==> src/rtl/ast_pkg.sv <==
// Shared types and constants for the Asteroids display pipeline sprite blocks.
package ast_pkg;

  typedef enum logic [1:0] {
    ALIVE,
    EXPLODE,
    RESPAWN
  } ship_state_e;

  localparam int SCREEN_W = 640;
  localparam int SCREEN_H = 480;

  // Per-channel on/off masks; each bit is replicated across COLOR_W by the user.
  typedef struct packed {
    logic r;
    logic g;
    logic b;
  } rgb_mask_t;

  localparam rgb_mask_t WHITE = '{r: 1'b1, g: 1'b1, b: 1'b1};
  localparam rgb_mask_t RED   = '{r: 1'b1, g: 1'b0, b: 1'b0};

  function automatic int max_int(input int a, input int b);
    return (a > b) ? a : b;
  endfunction

endpackage

==> src/rtl/ship_shape.sv <==
// Combinational ship outline test: rectangular body plus a one-pixel-wide nose.
module ship_shape #(
  parameter int COORD_W  = 10,
  parameter int HALF_W   = 10,
  parameter int HALF_H   = 10,
  parameter int NOSE_LEN = 12
) (
  input  logic [COORD_W-1:0] x,
  input  logic [COORD_W-1:0] y,
  input  logic [COORD_W-1:0] ship_x,
  input  logic [COORD_W-1:0] ship_y,
  output logic               lit
);

  localparam int DW = COORD_W + 1;

  logic signed [DW-1:0] dx;
  logic signed [DW-1:0] dy;
  logic        [DW-1:0] adx;
  logic        [DW-1:0] ady;
  logic                 body;
  logic                 nose;

  always_comb begin
    dx   = signed'({1'b0, x}) - signed'({1'b0, ship_x});
    dy   = signed'({1'b0, y}) - signed'({1'b0, ship_y});
    adx  = dx[DW-1] ? unsigned'(-dx) : unsigned'(dx);
    ady  = dy[DW-1] ? unsigned'(-dy) : unsigned'(dy);
    body = (adx < DW'(HALF_W)) && (ady < DW'(HALF_H));
    nose = (dx == '0) && (ady < DW'(NOSE_LEN));
    lit  = body | nose;
  end

endmodule

==> src/rtl/ship_controller.sv <==
// Player ship: position with wrap-around movement, hit/explode/respawn life cycle,
// and a registered pixel layer for the scan coordinate.
module ship_controller #(
  parameter int SCREEN_W       = ast_pkg::SCREEN_W,
  parameter int SCREEN_H       = ast_pkg::SCREEN_H,
  parameter int COORD_W        = 10,
  parameter int COLOR_W        = 10,
  parameter int STEP           = 2,
  parameter int HALF_W         = 10,
  parameter int HALF_H         = 10,
  parameter int NOSE_LEN       = 12,
  parameter int START_X        = 320,
  parameter int START_Y        = 240,
  parameter int FLASH_FRAMES   = 60,
  parameter int RESPAWN_FRAMES = 30
) (
  input  logic               clk,
  input  logic               resetn,
  input  logic               frame_tick,
  input  logic               left,
  input  logic               right,
  input  logic               up,
  input  logic               down,
  input  logic               hit,
  input  logic [COORD_W-1:0] x,
  input  logic [COORD_W-1:0] y,
  output logic [COLOR_W-1:0] red,
  output logic [COLOR_W-1:0] green,
  output logic [COLOR_W-1:0] blue,
  output logic               pix_on,
  output logic [COORD_W-1:0] ship_x,
  output logic [COORD_W-1:0] ship_y,
  output logic               alive
);

  import ast_pkg::*;

  localparam int FC_W = $clog2(max_int(FLASH_FRAMES, RESPAWN_FRAMES) + 1);
  localparam int XW   = COORD_W + 1;
  localparam logic [XW-1:0] STEP_E = XW'(STEP);
  localparam logic [XW-1:0] W_E    = XW'(SCREEN_W);
  localparam logic [XW-1:0] H_E    = XW'(SCREEN_H);

  ship_state_e        state_q, state_d;
  logic [FC_W-1:0]    fc_q, fc_d;
  logic [COORD_W-1:0] ship_x_q, ship_x_d;
  logic [COORD_W-1:0] ship_y_q, ship_y_d;
  logic               lit;
  logic               pix_d;
  rgb_mask_t          mask_d;

  // Extra bit keeps pos+STEP and pos+lim-STEP from overflowing before the wrap compare.
  function automatic logic [COORD_W-1:0] step_axis(
    input logic [COORD_W-1:0] pos,
    input logic               inc,
    input logic               dec,
    input logic [XW-1:0]      lim
  );
    logic [XW-1:0] p;
    p = {1'b0, pos};
    if (inc && !dec)
      p = (p + STEP_E >= lim) ? p + STEP_E - lim : p + STEP_E;
    else if (dec && !inc)
      p = (p < STEP_E) ? p + lim - STEP_E : p - STEP_E;
    return p[COORD_W-1:0];
  endfunction

  always_comb begin
    state_d  = state_q;
    fc_d     = fc_q;
    ship_x_d = ship_x_q;
    ship_y_d = ship_y_q;
    case (state_q)
      ALIVE: begin
        if (hit) begin
          state_d = EXPLODE;
          fc_d    = FC_W'(FLASH_FRAMES);
        end else if (frame_tick) begin
          ship_x_d = step_axis(ship_x_q, right, left, W_E);
          ship_y_d = step_axis(ship_y_q, down, up, H_E);
        end
      end
      EXPLODE: begin
        if (frame_tick) begin
          if (fc_q == FC_W'(1)) begin
            state_d = RESPAWN;
            fc_d    = FC_W'(RESPAWN_FRAMES);
          end else begin
            fc_d = fc_q - 1'b1;
          end
        end
      end
      RESPAWN: begin
        if (frame_tick) begin
          if (fc_q == FC_W'(1)) begin
            state_d  = ALIVE;
            fc_d     = '0;
            ship_x_d = COORD_W'(START_X);
            ship_y_d = COORD_W'(START_Y);
          end else begin
            fc_d = fc_q - 1'b1;
          end
        end
      end
      default: state_d = ALIVE;
    endcase
  end

  ship_shape #(
    .COORD_W (COORD_W),
    .HALF_W  (HALF_W),
    .HALF_H  (HALF_H),
    .NOSE_LEN(NOSE_LEN)
  ) u_shape (
    .x     (x),
    .y     (y),
    .ship_x(ship_x_q),
    .ship_y(ship_y_q),
    .lit   (lit)
  );

  // Explosion flashes in 4-frame halves of the frame counter.
  always_comb begin
    pix_d  = 1'b0;
    mask_d = '0;
    case (state_q)
      ALIVE: begin
        pix_d  = lit;
        mask_d = lit ? WHITE : '0;
      end
      EXPLODE: begin
        pix_d  = lit & fc_q[2];
        mask_d = pix_d ? RED : '0;
      end
      default: ;
    endcase
  end

  always_ff @(posedge clk or negedge resetn) begin
    if (!resetn) begin
      state_q  <= ALIVE;
      fc_q     <= '0;
      ship_x_q <= COORD_W'(START_X);
      ship_y_q <= COORD_W'(START_Y);
      red      <= '0;
      green    <= '0;
      blue     <= '0;
      pix_on   <= 1'b0;
    end else begin
      state_q  <= state_d;
      fc_q     <= fc_d;
      ship_x_q <= ship_x_d;
      ship_y_q <= ship_y_d;
      red      <= {COLOR_W{mask_d.r}};
      green    <= {COLOR_W{mask_d.g}};
      blue     <= {COLOR_W{mask_d.b}};
      pix_on   <= pix_d;
    end
  end

  assign ship_x = ship_x_q;
  assign ship_y = ship_y_q;
  assign alive  = (state_q == ALIVE);

endmodule

==> config.mk <==
export PLATFORM = ihp-sg13g2
export DESIGN_NAME = ship_controller
export DESIGN_NICKNAME = d
export VERILOG_FILES = /design/src/rtl/ast_pkg.sv /design/src/rtl/ship_shape.sv /design/src/rtl/ship_controller.sv
export SDC_FILE = /design/constraint.sdc
export NUM_CORES = 1
export LEC_CHECK = 0
export BUFFER_PORTS_ARGS = -buffer_cell sg13g2_buf_2
export CAP_MARGIN = 20
export CORE_ASPECT_RATIO = 2
export CORE_UTILIZATION = 25
export DETAILED_ROUTE_END_ITERATION = 16
export PLACE_DENSITY = 0.52
export SYNTH_ARGS = -nofsm -noshare
export SYNTH_HDL_FRONTEND = slang
export SYNTH_SLANG_ARGS = --single-unit
export TNS_END_PERCENT = 1
==> constraint.sdc <==
create_clock -name clk -period 2 [get_ports clk]
set_input_delay 0.3 -clock clk [delete_from_list [all_inputs] [get_ports clk]]
set_output_delay 0.3 -clock clk [all_outputs]
set_load 0.01 [all_outputs]
=== After elaboration in Yosys (flattened, before gate mapping) ===
Index checks and enable logic that the tools add are counted.

* Reduce and logical (&&, ||, !) cells: 18
* Add/sub/neg operators: 15
* Equal/unequal tests: 12
* Multiplexer cells: 36
* $lt $le $gt $ge: 7
* Bitwise gates (word level): 2

{| class="wikitable"
|+ Operator list
! kind !! count
|-
| 10-bit two-way mux || 16
|-
| 10-bit case mux with 2 select lines || 2
|-
| 10-bit by 2-bit subtractor with 10-bit output, second input constant || 4
|-
| 11-bit by 4-bit < comparator with 1-bit output, second input constant || 3
|-
| 6-bit two-way mux || 5
|-
| 10-bit by 2-bit adder with 11-bit output, second input constant || 2
|-
| 11-bit two-way mux || 2
|-
| 11-bit negator || 2
|-
| 10-bit by 10-bit subtractor with 11-bit output || 2
|-
| 10-bit by 2-bit < comparator with 1-bit output, second input constant || 2
|-
| 6-bit case mux with 3 select lines || 1
|-
| 2-bit != test, second input constant || 7
|-
| 6-bit AND reduction || 2
|-
| 11-bit by 10-bit >= comparator with 1-bit output, second input constant || 1
|-
| 11-bit by 9-bit >= comparator with 1-bit output, second input constant || 1
|-
| 11-bit logical NOT || 1
|-
| 10-bit adder, second input constant || 1
|-
| 10-bit by 9-bit adder with 10-bit output, second input constant || 1
|-
| 2-bit two-way mux || 5
|-
| 10-bit subtractor, second input constant || 1
|-
| 10-bit by 9-bit subtractor with 10-bit output, second input constant || 1
|-
| 6-bit by 1-bit == test with 1-bit output, second input constant || 1
|-
| 1-bit logical AND || 6
|-
| 3-bit two-way mux || 2
|-
| other kinds (15) || 19
|}

* Output and inout bits: 52
* Bits in registers: 32
* Bits of input ports: 28
* Logic and storage cells: 98

=== Logic depth before layout (Yosys ltp) ===
Gate-level depths: netlist (run 1).

* Depth after elaboration: 9
* Depth in mapped cells: 13
* Gate-level depth less buffers: 9

=== Hierarchy ===
Synthesis (run 1) repeated with hierarchy kept, for this count alone.

* Cells, all modules: 540
* Area, all modules: 6371.6 um^2

{| class="wikitable"
|+ By module, submodules not included
! module !! area an instance (um^2) !! seq. area each (um^2) !! cells an instance !! times used
|-
| ship_controller || 3900.6 || 1371.7 || 291 || 1
|-
| ship_shape || 2471.0 || 0.0 || 249 || 1
|}

=== Least setup slack after synthesis (run 1) ===
Ideal clock, no wire load.

* Path kind: input -> register
* Start: in y[1]
* End: reg blue[0] (netlist name)
* Stages on the path: 12
* Required time: 1879 ps
* Buffers on the path: 3
* Slack: 194 ps
* Data arrival time: 1686 ps
* Setup time: 121 ps
* Cells stage by stage: nand2b_2 -> a21o_1 -> buf_4 -> a221oi_1 -> a22oi_1 -> buf_2 -> buf_4 -> o21ai_1 -> nand4_1 -> a21o_1 -> nor4_1 -> and4_1

{| class="wikitable"
|+ RTL lines
! item !! line !! RTL
|-
| start, declared || ship_controller.sv:26 || <nowiki>input logic [COORD_W-1:0] y,</nowiki>
|}

==> results_dict.tcl, run 1 <==
set metrics [dict create \
    status "complete, no violations" \
    worstPathMaxFanout 6 \
    vias 3978 \
    core-area_um2 25800 \
    critPathArrivalTime_ns 1.89 \
    gr-usage-all-layers 0.05608 \
    cts_resized 0 \
    die_y_um 263.3 \
    die_x_um 149.2 \
    power.switching_mw 0.9376 \
    drv_fanout 0 \
    cts_sinks 28 \
    setup_tns_ns 0 \
    ys_seq_elements 28 \
    syn_to_final_growth_pct 10.69 \
    final_common_cell "buf_2" \
    worst_pin_slew_ns 0.3903 \
    crit_type "input port to flop" \
    slew_viol_final 0 \
    p_total_mw 2.627 \
    worst_setup_path_end_kind "flop" \
    synth_flop_cell "dfrbpq_1" \
    leakage_nw 1181 \
    antenna_found_initial 0 \
    multiInputGateArea_um2 4405 \
    die_area_um2 39270 \
    cpPeakStageDelay_ns 0.19 \
    drc 0 \
    start_util 0.2525 \
    powerDensity_nw_per_um2 364.3 \
    drt-pass1-iter-count 4 \
    cp_slowest_cell "and4_1" \
    pwr-share-comb 0.476 \
    p_clk_frac 0.126 \
    avgSynthCellArea_um2 11.63 \
    fin_skew_ns 0.005826 \
    root_buffer "buf_8" \
    route.metal3.wl_mm 5.927 \
    tap_cells 0 \
    p_seq_frac 0.397 \
    rows 60 \
    fin_ws_ns 0.1408 \
    setup_viol 0 \
    yosysUniqueCellTypes 35 \
    rsz0062_at_grt "no" \
    wl_metal2_mm 9.537 \
    synth_top_area_share 0.2105 \
    cts_setup_buffers 0 \
    grt_pass1_vias 3796 \
    grt-ovfl-total 0 \
    place_congestion 0.5060 \
    drt_wl_total_mm 16.29 \
    netlist_instances 560 \
    cts_tree "built" \
    clkTransAtPathRegs_ns 0.04 \
    nNetsFinal 662 \
    pre_cts_ws_ns -0.03973 \
    slew_headroom 0.8443 \
    grt_pass1_wl_mm 25.14 \
    wl_per_cell_um 25.77 \
    drive_above_1_share 0.1598 \
    ys_warn_count 1 \
    fin_crit_sh 0.9296 \
    seq_area_frac_synth 0.2105 \
    ioPinCount 80 \
    max-clock-path-buffers 2 \
    clkLatencyLatePin_ns 0.15 \
    rrSetupSlack_ns 0.16 \
    io_buffer_count 77 \
    ctsHoldBuffers 0 \
    cp-start-kind "input port" \
    cpMostUsedCell "a221oi_1" \
    timing.critical_path.cells "buf_2 > nand2b_2 > a221oi_1 > buf_1 > or3_1 > a21oi_2 > a221oi_1 > buf_2 > nand2_1 > a21o_1 > a221oi_1 > and4_1" \
    final_cell_mix "81 x buf_2, 53 x buf_1, 49 x o21ai_1" \
    syn_area_um2 6516 \
    cp.required_ns 2.03 \
    swShare 0.3569 \
    htreeDepth 2 \
    cap_violations 0 \
    dp_cells 627 \
    hp-class "flop to flop" \
    p_int_mw 1.689 \
    fmax_mhz 537.9 \
    ir_worst_vdd_uv 3766 \
    vias_per_cell 6.294 \
    netlist_top_cells_area "dfrbpq_1 21%, o21ai_1 6.8%, a21oi_1 6.1%, buf_1 5.9%, nand2_1 5.3%" \
    diodes 0 \
    cts_inserted_buffers 5 \
    seqCellArea_um2 1374 \
    grt_max_degree 9 \
    ant_nets 0 \
    nFillCells 1822 \
    drtIter0Drc 301 \
    hold_violations 0 \
    period_needed_ns 1.859 \
    synth_largest_area_cell "dfrbpq_1" \
    wl_metal4_um 821 \
    final_cells 632 \
    dp_hpwl_mm 13.95 \
]
==> Yosys cell counts, types with 9 or more instances <==
cell,instances
nand3b_1,9
nand3_1,22
buf_1,53
dfrbpq_1,28
nor2b_1,26
and2_1,14
nand2_1,48
a21o_1,13
o21ai_1,49
a221oi_1,17
nor2_1,48
a21oi_1,44
nand2b_1,29
inv_1,24
buf_4,9
nor3_1,18
xnor2_1,22
==> power by group through the flow <==
stage / clock [mW] / sequential (mW) / combinational, mW
2_1_floorplan: 0 / 1.01 / 0.942
3_5_place_dp: 0 / 1.05 / 1.24
6_report: 0.332 / 1.04 / 1.25
5_1_grt: 0.361 / 1.06 / 1.40
3_3_place_gp: 0 / 1.05 / 1.23
4_1_cts: 0.347 / 1.04 / 1.25
==> cells by family after synthesis <==
logic type / count (synthesis) / synth area share
XOR/XNOR: 29 / 0.06461
other: 1 / 0.001114
AO/OA/AOI/OAI: 128 / 0.2016
flip-flops: 28 / 0.2105
buffers and inverters: 94 / 0.1147
multiplexers: 8 / 0.02228
AND/OR/NAND/NOR: 272 / 0.3851
==> layout make-up <==
| class | count | area share |
|---|---|---|
| Inverter | 24 | 0.01862 |
| Timing Repair Buffer | 136 | 0.1618 |
| Sequential cell | 28 | 0.1904 |
| Tie cell | 2 | 0.002013 |
| Clock buffer | 5 | 0.01635 |
| Multi-Input combinational cell | 437 | 0.6108 |
==> layer usage <==
metal   part of all wire  vias up  global-route usage
Metal1                 -     2074                   -
Metal2              0.59     1775              0.1638
Metal3              0.36      129             0.06897
Metal4             0.050        0            0.001369
Metal5                 0        -                   0
==> registers in the layout, indices dropped and copies added (netlist names) <==
signal / flops
blue: 1
fc_q: 6
pix_on: 1
ship_x: 9
ship_y: 9
state_q: 2
==> final timing paths <==
kind / start / end / depth (start not counted)
worst max-delay path: x[1] / blue[0]$_DFF_PN0_ / 12
worst min-delay path: ship_y[9]$_DFFE_PN0P_ / ship_y[9]$_DFFE_PN0P_ / 1
worst max register to register: ship_x[2]$_DFFE_PN0P_ / blue[0]$_DFF_PN0_ / 9
worst min register to register: ship_y[9]$_DFFE_PN0P_ / ship_y[9]$_DFFE_PN0P_ / 1
max in group asynchronous: resetn / ship_y[8]$_DFFE_PN0P_ / 3
min in group asynchronous: resetn / ship_x[3]$_DFFE_PN0P_ / 1
==> stage by stage <==
| stage | area [µm²] | hold WS, ns | util |
|---|---|---|---|
| floorplan | 6523 | 0.2971 | - |
| global placement | 7071 | 0.3273 | 0.2741 |
| detailed placement | 7071 | 0.3302 | 0.2741 |
| CTS | 7189 | 0.3414 | 0.2786 |
| global route | 7212 | 0.3508 | 0.2795 |
| finish | 7212 | 0.3299 | 0.2795 |
==> worst max-delay path: cells and delay by family <==
family | cells | cell delay (ns)
AO/OA/AOI/OAI | 5 | 0.68
AND/OR/NAND/NOR | 4 | 0.55
buffers and inverters | 3 | 0.35
Note: power is estimated with default switching activity, not from simulation.
==> run 2: changes to the inputs <==
--- a/config.mk
+++ b/config.mk
@@ -10,7 +10,7 @@
 export CORE_ASPECT_RATIO = 2
 export CORE_UTILIZATION = 25
 export DETAILED_ROUTE_END_ITERATION = 16
-export PLACE_DENSITY = 0.52
+export PLACE_DENSITY = 0.51
 export SYNTH_ARGS = -nofsm -noshare
 export SYNTH_HDL_FRONTEND = slang
 export SYNTH_SLANG_ARGS = --single-unit
==> results_dict.tcl, run 2 (synthesis gave the netlist of run 1 again) <==
set metrics [dict create \
    status "complete, no violations" \
    clkLatencyLatePin_ns 0.15 \
    worstPathMaxFanout 6 \
    placed_cell_area_um2 7140 \
    ant_nets 0 \
    grt_pass1_vias 3829 \
    leakage_nw 1166 \
    fin_crit_sh 0.9375 \
    htreeDepth 2 \
    antenna_found_initial 0 \
    cts_inserted_buffers 5 \
    fin_ws_ns 0.1251 \
    start_util 0.2525 \
    highest-signal-layer "Metal4" \
    drt_wl_total_mm 16.90 \
    clkTransAtPathRegs_ns 0.03 \
    final_common_cell "buf_2" \
    grt_max_degree 9 \
    cp.required_ns 2.03 \
    fmax_mhz 533.4 \
    grt-ovfl-total 0 \
    cts_sinks 28 \
    fin_skew_ns 0.003187 \
    setup_viol 0 \
    tap_cells 0 \
    drt-pass1-iter-count 5 \
    drtIter0Drc 289 \
    slew_viol_final 0 \
    cap_violations 0 \
    pre_cts_ws_ns -0.08738 \
    wl_per_cell_um 26.16 \
    fin_area_um2 7290 \
    die_x_um 149.2 \
    p_total_mw 2.643 \
    drive_above_1_share 0.1594 \
    die_y_um 263.3 \
    dp_hpwl_mm 14.53 \
    core-area_um2 25800 \
    diodes 0 \
    worst_setup_path_end_kind "flop" \
    rows 60 \
    hold-worst-slack_ns 0.3327 \
    cts_tree "built" \
    vias_per_cell 6.556 \
    route.metal3.wl_mm 6.202 \
    drv_fanout 0 \
    cp-start-kind "input port" \
    hold_violations 0 \
    gr-usage-all-layers 0.05753 \
    critPathArrivalTime_ns 1.91 \
    vias 4235 \
    die_area_um2 39270 \
    crit_type "input port to flop" \
    worst_pin_slew_ns 0.3857 \
    max-clock-path-buffers 2 \
    period_needed_ns 1.875 \
    io_buffer_count 77 \
    root_buffer "buf_8" \
    nNetsFinal 676 \
    slew_headroom 0.8462 \
    wl_metal4_um 886 \
    final_cell_mix "84 x buf_2, 66 x buf_1, 49 x o21ai_1" \
    ir_worst_vdd_uv 6866 \
    hp-class "flop to flop" \
    ioPinCount 80 \
    powerDensity_nw_per_um2 362.5 \
    drc 0 \
    place_congestion 0.5197 \
    syn_to_final_growth_pct 11.89 \
    wl_metal2_mm 9.811 \
    grt_pass1_wl_mm 25.85 \
]
-- run 2: power breakdown --
group | switching, mW | internal, mW
Clock | 0.145 | 0.185
Combinational | 0.718 | 0.557
Sequential | 0.0947 | 0.942
-- run 2: worst paths after layout --
| check | startpoint | endpoint | slack [ns] | cells after the start |
|---|---|---|---|---|
| max reg2reg | ship_x[3]$_DFFE_PN0P_ | blue[0]$_DFF_PN0_ | 0.15 | 10 |
| min reg2reg | fc_q[1]$_DFFE_PN0P_ | fc_q[1]$_DFFE_PN0P_ | 0.33 | 2 |
| max | x[4] | blue[0]$_DFF_PN0_ | 0.13 | 11 |
| max in group asynchronous | resetn | ship_y[7]$_DFFE_PN1P_ | 1.14 | 3 |
| min in group asynchronous | resetn | fc_q[5]$_DFFE_PN0P_ | 0.39 | 1 |
| min | fc_q[1]$_DFFE_PN0P_ | fc_q[1]$_DFFE_PN0P_ | 0.33 | 2 |
-- run 2: metal layers --
layer	vias to the layer above	GRT usage
Metal1	2100	-
Metal2	1963	0.1700
Metal3	172	0.06960
Metal4	0	0.0009125
Metal5	-	0
-- run 2: cell type report --
| cell class | count | area, µm² |
|---|---|---|
| multi-input cells | 437 | 4411 |
| flip-flops and latches | 28 | 1375 |
| repair buffers | 150 | 1241 |
| fillers | 1882 | 18510 |
| tie cells | 2 | 14.52 |
| clock buffers | 5 | 117.9 |
| inverters | 24 | 130.6 |
-- run 2: what timing repair did --
item,in CTS,in global routing
hold buffers,0,0
endpoints found under the setup margin,0,3
setup buffers,0,1
resized for setup,0,6
-- run 2: per-stage QoR --
| stage | TNS, ns | utilization | std cells |
|---|---|---|---|
| 6_report | 0 | 0.2826 | 646 |
| 2_1_floorplan | 0 | - | 561 |
| 4_1_cts | 0 | 0.2813 | 645 |
| 3_3_place_gp | -0.1362 | 0.2767 | 640 |
| 3_5_place_dp | -0.1627 | 0.2767 | 640 |
| 5_1_grt | -0.01345 | 0.2826 | 646 |
-- run 2: worst max-delay path, stage by stage --
cell      delay (ns)
buf_2           0.06
nor2b_2         0.11
or4_1           0.22
or3_2           0.23
a221oi_1        0.23
a221oi_1        0.15
buf_1           0.10
nor2_2          0.08
a221oi_1        0.11
a221oi_1        0.13
and4_1          0.19
==> run 3: changes to the inputs <==
--- a/config.mk
+++ b/config.mk
@@ -5,12 +5,13 @@
 export SDC_FILE = /design/constraint.sdc
 export NUM_CORES = 1
 export LEC_CHECK = 0
+export ABC_AREA = 1
 export BUFFER_PORTS_ARGS = -buffer_cell sg13g2_buf_2
 export CAP_MARGIN = 20
 export CORE_ASPECT_RATIO = 2
 export CORE_UTILIZATION = 25
 export DETAILED_ROUTE_END_ITERATION = 16
-export PLACE_DENSITY = 0.51
+export PLACE_DENSITY = 0.52
 export SYNTH_ARGS = -nofsm -noshare
 export SYNTH_HDL_FRONTEND = slang
 export SYNTH_SLANG_ARGS = --single-unit
==> results_dict.tcl, run 3 <==
set metrics [dict create \
    status "complete, no violations" \
    grt-ovfl-total 0 \
    nFillCells 1494 \
    grt_pass1_vias 2903 \
    drtIter0Drc 174 \
    wl_per_cell_um 22.73 \
    grt_max_degree 9 \
    diodes 0 \
    ys_warn_count 1 \
    worstHoldEndpoint "fc_q[4]$_DFFE_PN0P_" \
    ys_seq_elements 28 \
    cp.required_ns 2.02 \
    route.metal3.wl_mm 4.800 \
    rows 54 \
    cts_setup_buffers 0 \
    cts_resized 0 \
    avgSynthCellArea_um2 11.03 \
    grt_pass1_wl_mm 19.07 \
    syn_area_um2 5296 \
    fin_crit_sh 0.8775 \
    worst_setup_path_end_kind "flop" \
    slew_viol_final 0 \
    synth_top_area_share 0.2590 \
    fin_skew_ns 0.005016 \
    synth_largest_area_cell "dfrbpq_1" \
    wl_metal4_um 265 \
    ioPinCount 80 \
    cts_tree "built" \
    period_needed_ns 1.755 \
    drc 0 \
    netlist_instances 480 \
    nNetsFinal 568 \
    fin_ws_ns 0.2450 \
    hp-class "flop to flop" \
    rr_worst_depth 18 \
    gr-usage-all-layers 0.05063 \
    place_congestion 0.5612 \
    wl_metal2_mm 7.161 \
    clkLatencyLatePin_ns 0.15 \
    setup_tns_ns 0 \
    leakage_nw 946.7 \
    tap_cells 0 \
    hold_path_depth 2 \
    final_common_cell "nand2_1" \
    cpPeakStageDelay_ns 0.28 \
    dp_cells 533 \
    setup_viol 0 \
    timing.critical_path.cells "inv_4 > nor2_2 > o21ai_1 > nand2_1 > nand2_2 > nand2_2 > nand2_2 > nand2_2 > nand2b_2 > nand3_1 > nand2_1 > nand2_2 > nand2_1 > o21ai_1 > nand2_1 > nor2_2 > nand2_2 > nor3_1" \
    core-area_um2 20870 \
    drt-pass1-iter-count 4 \
    htreeDepth 2 \
    pre_cts_ws_ns 0.1786 \
    cap_violations 0 \
    die_x_um 137.9 \
    cp.buffers_inverters 1 \
    drt_wl_total_mm 12.23 \
    powerDensity_nw_per_um2 592.1 \
    root_buffer "buf_8" \
    clkTransAtPathRegs_ns 0.03 \
    vias 2971 \
    synth_most_common_cell "nand2_1" \
    worstHoldStart "fc_q[4]$_DFFE_PN0P_" \
    yosysUniqueCellTypes 33 \
    cts_sinks 28 \
    syn_to_final_growth_pct 11.65 \
    cts_inserted_buffers 5 \
    rrSetupSlack_ns 0.25 \
    ant_nets 0 \
    synth_flop_cell "dfrbpq_1" \
    fmax_mhz 569.8 \
    ir_worst_vdd_uv 12100 \
    final_cells 538 \
    max-clock-path-buffers 2 \
    die_y_um 240.8 \
    cp-start-kind "flop" \
    r2r-end "pix_on$_DFF_PN0_" \
    ctsHoldBuffers 0 \
    dp_hpwl_mm 10.52 \
    netlist_top_cells_count "87 x nand2_1, 56 x inv_1, 47 x nor2_1" \
    die_area_um2 33220 \
    cpMostUsedCell "nand2_2" \
    worst_pin_slew_ns 0.2506 \
    rsz0062_at_grt "no" \
    timing.rr.start "ship_y[1]$_DFFE_PN0P_" \
    io_buffer_count 77 \
    drive_above_1_share 0.2416 \
    antenna_found_initial 0 \
    start_util 0.2538 \
    seq_area_frac_synth 0.2590 \
    worstPathMaxFanout 8 \
    vias_per_cell 5.522 \
    final_cell_mix "87 x nand2_1, 77 x buf_2, 56 x inv_1" \
    critPathArrivalTime_ns 1.77 \
    cp_slowest_cell "dfrbpq_1" \
    crit_type "flop to flop" \
    crit_family "simple AND/OR/NAND/NOR gates" \
    slew_headroom 0.9000 \
    netlist_top_cells_area "dfrbpq_1 26%, nand2_1 12%, o21ai_1 6.9%, nor2_1 6.4%, xnor2_1 6.3%" \
    drv_fanout 0 \
    hold_violations 0 \
    hold-worst-slack_ns 0.3201 \
]
run 3: cell count changes after synthesis, moves of 16 or more:
cell,change
nand2_1,+39
buf_1,-17
inv_1,+32
nand2_2,+19
nor2b_1,-16
a221oi_1,-16
a21oi_1,-23
run 3: per-layer routing:
layer	track usage	share of wire	vias up
Metal3	0.06660	0.39	48
Metal4	0.0001400	0.022	0
Metal1	-	-	1623
Metal2	0.1461	0.59	1300
Metal5	0	0	-
run 3: worst max-delay path by stage:
stage	from	endpoint	slack, ns	cells after the start
global placement	y[1]	blue[0]$_DFF_PN0_	0.21	18
detailed placement	y[1]	pix_on$_DFF_PN0_	0.18	18
global route	ship_y[1]$_DFFE_PN0P_	blue[0]$_DFF_PN0_	0.02	18
finish	ship_y[1]$_DFFE_PN0P_	pix_on$_DFF_PN0_	0.25	18
CTS	ship_y[1]$_DFFE_PN0P_	pix_on$_DFF_PN0_	0.20	18
floorplan	ship_y[1]$_DFFE_PN0P_	blue[0]$_DFF_PN0_	0.48	17
run 3: through the flow:
step | power, mW | cell area (µm²) | utilization
final | 3.501 | 5913 | 0.2833
after global routing | 3.807 | 5913 | 0.2833
after CTS | 3.538 | 5913 | 0.2833
after detailed placement | 3.198 | 5795 | 0.2777
after global placement | 3.165 | 5795 | 0.2777
after floorplan | 2.710 | 5303 | -
run 3: logic make-up (layout without fill, tap and decap cells):
| logic type | Yosys count | after routing | synth area share |
|---|---|---|---|
| simple gates | 245 | 245 | 0.3967 |
| buf+inv | 104 | 161 | 0.1295 |
| compound gates | 70 | 70 | 0.1257 |
| xor+xnor | 32 | 32 | 0.08770 |
| flops | 28 | 28 | 0.2590 |
| other cells | 1 | 2 | 0.001370 |
run 3: worst register-to-register path: cells and delay by family (launching register included):
family	cells	stage delay, ns
compound gates	2	0.25
buf+inv	1	0.06
flops	1	0.28
simple gates	15	1.03
run 3: area by class of cell:
type                            count  area, µm²  area share
Multi-Input combinational cell    347       3231      0.5465
Clock buffer                        5      117.9     0.01994
Tie cell                            2      14.52    0.002455
Timing Repair Buffer               91      800.2      0.1353
Sequential cell                    28       1372      0.2320
Inverter                           65      377.4     0.06382
run 3: where the power goes:
group          internal (mW)  switching (mW)
registers               1.08           0.213
logic                  0.768            1.12
clock network          0.185           0.140
